$ cat src/rtl/stream_pkg.sv
// rtl/stream_pkg.sv - shared stream types for the word unpacker
package stream_pkg;

    typedef enum logic {
        IDLE = 1'b0,
        SEND = 1'b1
    } state_e;

    localparam int BEAT_WIDTH = 8;

endpackage

$ cat src/rtl/fifo_word_unpacker.sv
// rtl/fifo_word_unpacker.sv - pops FIFO words and streams them out as narrow beats, LSB beat first
module fifo_word_unpacker
    import stream_pkg::*;
#(
    parameter int DataWidth = 32,
    parameter int OutWidth  = BEAT_WIDTH
) (
    input  logic                 clk,
    input  logic                 rst,
    input  logic [DataWidth-1:0] fifoReadData,
    input  logic                 fifoEmpty,
    output logic                 fifoReadEn,
    output logic [OutWidth-1:0]  outData,
    output logic                 outValid,
    input  logic                 outReady,
    output logic                 outLast,
    output logic                 busy
);

    localparam int Ratio    = DataWidth / OutWidth;
    localparam int IdxWidth = $clog2(Ratio);
    localparam logic [IdxWidth-1:0] LastIdx = IdxWidth'(Ratio - 1);

    state_e                 state_q;
    logic [DataWidth-1:0]   hold_q;
    logic [IdxWidth-1:0]    idx_q;
    logic                   at_last;
    logic                   pop;

    assign at_last = (idx_q == LastIdx);

    // Pop either from idle, or on acceptance of the final beat so words run back-to-back.
    assign pop = !fifoEmpty &&
                 ((state_q == IDLE) || (state_q == SEND && outReady && at_last));

    // The flops are held in IDLE during reset; masking here keeps the FIFO untouched too.
    assign fifoReadEn = pop && !rst;

    assign outValid = (state_q == SEND);
    assign busy     = (state_q == SEND);
    assign outLast  = (state_q == SEND) && at_last;
    assign outData  = (state_q == SEND) ? hold_q[int'(idx_q) * OutWidth +: OutWidth] : '0;

    always_ff @(posedge clk or posedge rst) begin
        if (rst) begin
            state_q <= IDLE;
            hold_q  <= '0;
            idx_q   <= '0;
        end else if (pop) begin
            state_q <= SEND;
            hold_q  <= fifoReadData;
            idx_q   <= '0;
        end else if (state_q == SEND && outReady) begin
            if (at_last) begin
                state_q <= IDLE;
                idx_q   <= '0;
            end else begin
                idx_q   <= idx_q + 1'b1;
            end
        end
    end

endmodule

$ cat config.mk
export PLATFORM = asap7
export DESIGN_NAME = fifo_word_unpacker
export DESIGN_NICKNAME = d
export VERILOG_FILES = /design/src/rtl/stream_pkg.sv /design/src/rtl/fifo_word_unpacker.sv
export SDC_FILE = /design/constraint.sdc
export NUM_CORES = 1
export LEC_CHECK = 0
export ABC_CLOCK_PERIOD_IN_PS = 400
export BUFFER_PORTS_ARGS = -buffer_cell BUFx4_ASAP7_75t_R
export CORE_MARGIN = 1
export CORE_UTILIZATION = 40
export CORNER = BC
export DETAILED_ROUTE_END_ITERATION = 10
export PLACE_DENSITY_LB_ADDON = 0.08
export SYNTH_ARGS = -nofsm -noshare
export SYNTH_HDL_FRONTEND = slang
export SYNTH_SLANG_ARGS = --single-unit
$ cat constraint.sdc
# times in ps, capacitances in fF
create_clock -name clk -period 400 [get_ports clk]
set_input_delay 60 -clock clk [delete_from_list [all_inputs] [get_ports clk]]
set_output_delay 60 -clock clk [all_outputs]
set_load 1 [all_outputs]
# Yosys cells after proc, flatten, opt, wreduce, memory -nomap -nowiden
# Cells that the tools add are included.
# classes
n_addsub,1
eq_ne,1
shift,1
mux,7
bitwise,1
reduce_logical,11
# ops
operator,n
indexed part select 32 x 6 -> 8 bit,1
2-to-1 mux 8 bit,1
2-to-1 mux 2 bit,3
logical AND 1 bit,5
nonzero test 2 bit,2
2-to-1 mux 1 bit,3
"adder 2 x 1 -> 2 bit, second input constant",1
"== test 2 bit, second input constant",1
zero test 1 bit,2
AND reduction 2 bit,1
logical OR 1 bit,1
inverter 1 bit,1
# word_totals
reg_bits,35
input_bits,36
output_inout_bits,12
word_cells,25

# Depth between registers and ports, before layout
# depth
word_depth,6
ltp_mapped,6

# Worst setup path after synthesis
# No wires, ideal clock.
# synth_path
path_kind,input -> output
from,in rst
to,out fifoReadEn
arrival_time_ps,167.3
setup_slack_ps,172.7
stages,2
path_buffers,0
path_cell_list,INVx1 > AND2x2
# synth_via
elab_chain_len,2
# synth_rtl
item,line,rtl
"start, declared",fifo_word_unpacker.sv:9,"input logic rst,"
zero test 1 bit (no source line),-,
logical AND 1 bit,fifo_word_unpacker.sv:37,assign fifoReadEn = pop && !rst;
"end, declared",fifo_word_unpacker.sv:12,"output logic fifoReadEn,"
# Every way passes these cells.

# Worst setup path in the final report
# layout_path
from,reg idx_q[0]
to,out fifoReadEn
# layout_via
elab_chain_len,5
# layout_rtl
item,line,rtl
"start, declared",fifo_word_unpacker.sv:26,logic [IdxWidth-1:0] idx_q;
"start signal, assigned",fifo_word_unpacker.sv:58,idx_q <= idx_q + 1'b1;
== test 2 bit,fifo_word_unpacker.sv:30,assign at_last = (idx_q == LastIdx);
logical AND 1 bit,fifo_word_unpacker.sv:34,((state_q == IDLE) || (state_q == SEND && outReady && at_last));
logical OR 1 bit,fifo_word_unpacker.sv:34,
logical AND 1 bit,fifo_word_unpacker.sv:33,assign pop = !fifoEmpty &&
logical AND 1 bit,fifo_word_unpacker.sv:37,
# Every way passes these cells.

==> reports/qor.yml <==
timing:
  fin_crit_sh_pct: 74.9
  finalSetupViolCount: 0
  holdWs_ps: 38.2
  tns_ps: 0
  skew_ps: 3.61
  relSlewSlack_pct: 69.6
  tightest_slew_ps: 97.4
  fin_crit_ps: 300
  rsz0062_at_grt: "no"
  timing.fmax_mhz: 3340
  hold_violations: 0
  slew_violations: 0
floorplanning:
  die_h_um: 10.3
  io_pins: 48
  die_w_um: 10.3
  core_um2: 66.9
  dieArea_um2: 107
  start_util_pct: 41.6
  rows: 30
synthesis:
  yosys.area.top_type: "DFFASRHQNx1"
  ys_ff_latch: 35
  yosys_warnings: 1
  synthXorXnorAreaFrac_pct: 0
  synthTopCellsByArea: "DFFASRHQNx1 (48%), OA21x2 (15%), OR2x2 (10%)"
  syn_area_per_cell_um2: 0.136
  synthTopCellsByCount: "OA21x2 (40), INVx1 (39), DFFASRHQNx1 (35)"
  synth_compound_area_share_pct: 23.6
  async_flop_share_pct: 100
  synth.top_cell.area_share_pct: 47.7
  synth_fa_ha_area_share_pct: 0
  yosysMostFrequentCell: "OA21x2"
  synth_ff_type: "DFFASRHQNx1"
  synth-simple-area-share_pct: 17.0
  synthCells: 205
  synth_comb_area_leader: "compound AO/OA/AOI/OAI gates"
  synth_cell_type_count: 17
  ys_seq_area_share_pct: 47.7
  synth_area_um2: 27.8
global_routing:
  grt_max_degree: 37
  first_global_vias: 1825
  grt-ovfl-total: 0
  grt_pass1_wl_um: 865
  track_usage_pct: 6.44
setup_path:
  cp-end-kind: "primary output"
  timing.critical_path.to: "fifoReadEn"
  cp.depth: 4
  rr_endpoint: "hold_q[5]"
  worstReg2RegStart: "idx_q[0]"
  critPathTopFamily: "flip-flops"
  r2r_slack_ps: 152
  max_stage_delay_ps: 82
  path_class: "flip-flop to primary output"
  reg2reg_depth: 4
  cp.arrival_ps: 240
  crit_chain: "INVx2, AO32x2, AND2x2, BUFx4"
  cp_max_fo: 33
  slowest_stage: "DFFASRHQNx1"
  worstPathRequired_ps: 340
  startpoint: "idx_q[0]"
  path_buf_inv: 2
  start_kind: "flip-flop"
power_and_ir_drop:
  switching_share_pct: 30.6
  internal_power_uw: 564
  seq_power_share_pct: 34.9
  pwr-share-comb_pct: 54.8
  max-vdd-ir-drop_mv: 4.61
  power_uw: 813
  pwr-share-clk_pct: 10.3
  power_density_nw_per_um2: 23000
  p_sw_uw: 249
  power_leakage_uw: 0.0186
placement:
  globalplace.congestion: 0.522
  portBuffers: 47
  post-dp-hpwl_um: 373
min_path:
  hold_class: "input pin to flip-flop"
routing:
  num_vias: 1930
  wl_m2_um: 215
  route.detailed.drc: 0
  m4_length_um: 50
  vias_per_cell: 5.63
  post_drt_wl_per_cell_um: 1.57
  wl_m3_um: 242
  drtIter0Drc: 26
  drtPass1Iterations: 2
  drtAntennaViolNets: 0
  wl_um: 537
cts:
  numCtsBuffers: 5
  cts.reportedPaths.clkPinSlew_ps: 25
  cts_tree: "built"
  clock_latency_ps: 37
  cts_hold_buf: 0
  cts_sinks: 35
  cts_resized: 0
  clockBufferDepth: 2
  post-cts-setup-buffer-count: 0
  cts-root-buf: "BUFx2"
  htreeDepth: 2
final_layout:
  drive_gt1_share_pct: 53.0
  syn_to_final_growth_pct: 26.9
  fillCellCount: 405
  nets: 318
  antennaDiodeCount: 0
flow_run:
  max-cap-violations: 0
status:
  status: "complete, no violations"
[power by group through the flow]
stage | clock [uW] | sequential, uW | combinational, uW
after floorplan | 0 | 271 | 383
after global placement | 0 | 288 | 448
after detailed placement | 0 | 289 | 447
after CTS | 85.0 | 284 | 449
after global routing | 89.2 | 288 | 467
final | 83.8 | 284 | 445
[cell usage in the layout, fill, tap and decap left out, drive strengths merged, types with 3 or more instances in the layout]
cell type and n:
BUF 57, OA21 40, INV 40, DFFASRHQN 35
TIEHI 35, OR2 32, OA211 17, NAND2 16
AO21 4, OR3 3
[worst min-delay path by stage]
stage / to / startpoint / cells after the start
floorplan: hold_q[10] / hold_q[10] / 3
detailed placement: hold_q[12] / hold_q[12] / 3
CTS: hold_q[30] / fifoReadData[30] / 2
global route: hold_q[30] / fifoReadData[30] / 2
finish: hold_q[30] / fifoReadData[30] / 2
global placement: hold_q[25] / hold_q[25] / 3
[logic make-up after synthesis]
group	Yosys count
buffers and inverters	53
DFF	35
AOI/OAI and AO/OA	62
other	1
and+or+nand+nor	54
[routing by layer]
layer	vias to the layer above	track usage (%)	part of all wire, %
M6	0	0	0
M2	1041	14.4	40
M5	0	2.73	5.2
M4	27	3.22	9.3
M7	-	0	0
M1	764	-	-
M3	98	11.6	45
[through the flow]
stage	utilization [%]	instances	setup WS, ps	instance area (um^2)
after global placement	51.7	335	147	34.6
after detailed placement	51.7	335	148	34.6
after floorplan	-	239	173	29.3
after CTS	52.8	343	102	35.3
after global routing	52.8	343	90.0	35.3
final	52.8	343	100	35.3
[registers in the layout, indices dropped and copies added, names as in the netlist]
register  count
busy          1
idx_q         2
hold_q       32
[final cells by class]
class	count	area [um^2]	area share [%]
multi-input cells	116	11.3	32.0
inverters	40	1.76	5.00
repair buffers	49	4.97	14.1
clock buffers	8	0.744	2.11
tie cells	35	1.53	4.34
flip-flops and latches	35	13.3	37.6
well taps	60	1.75	4.95
Power figures use the tool's default switching activity.
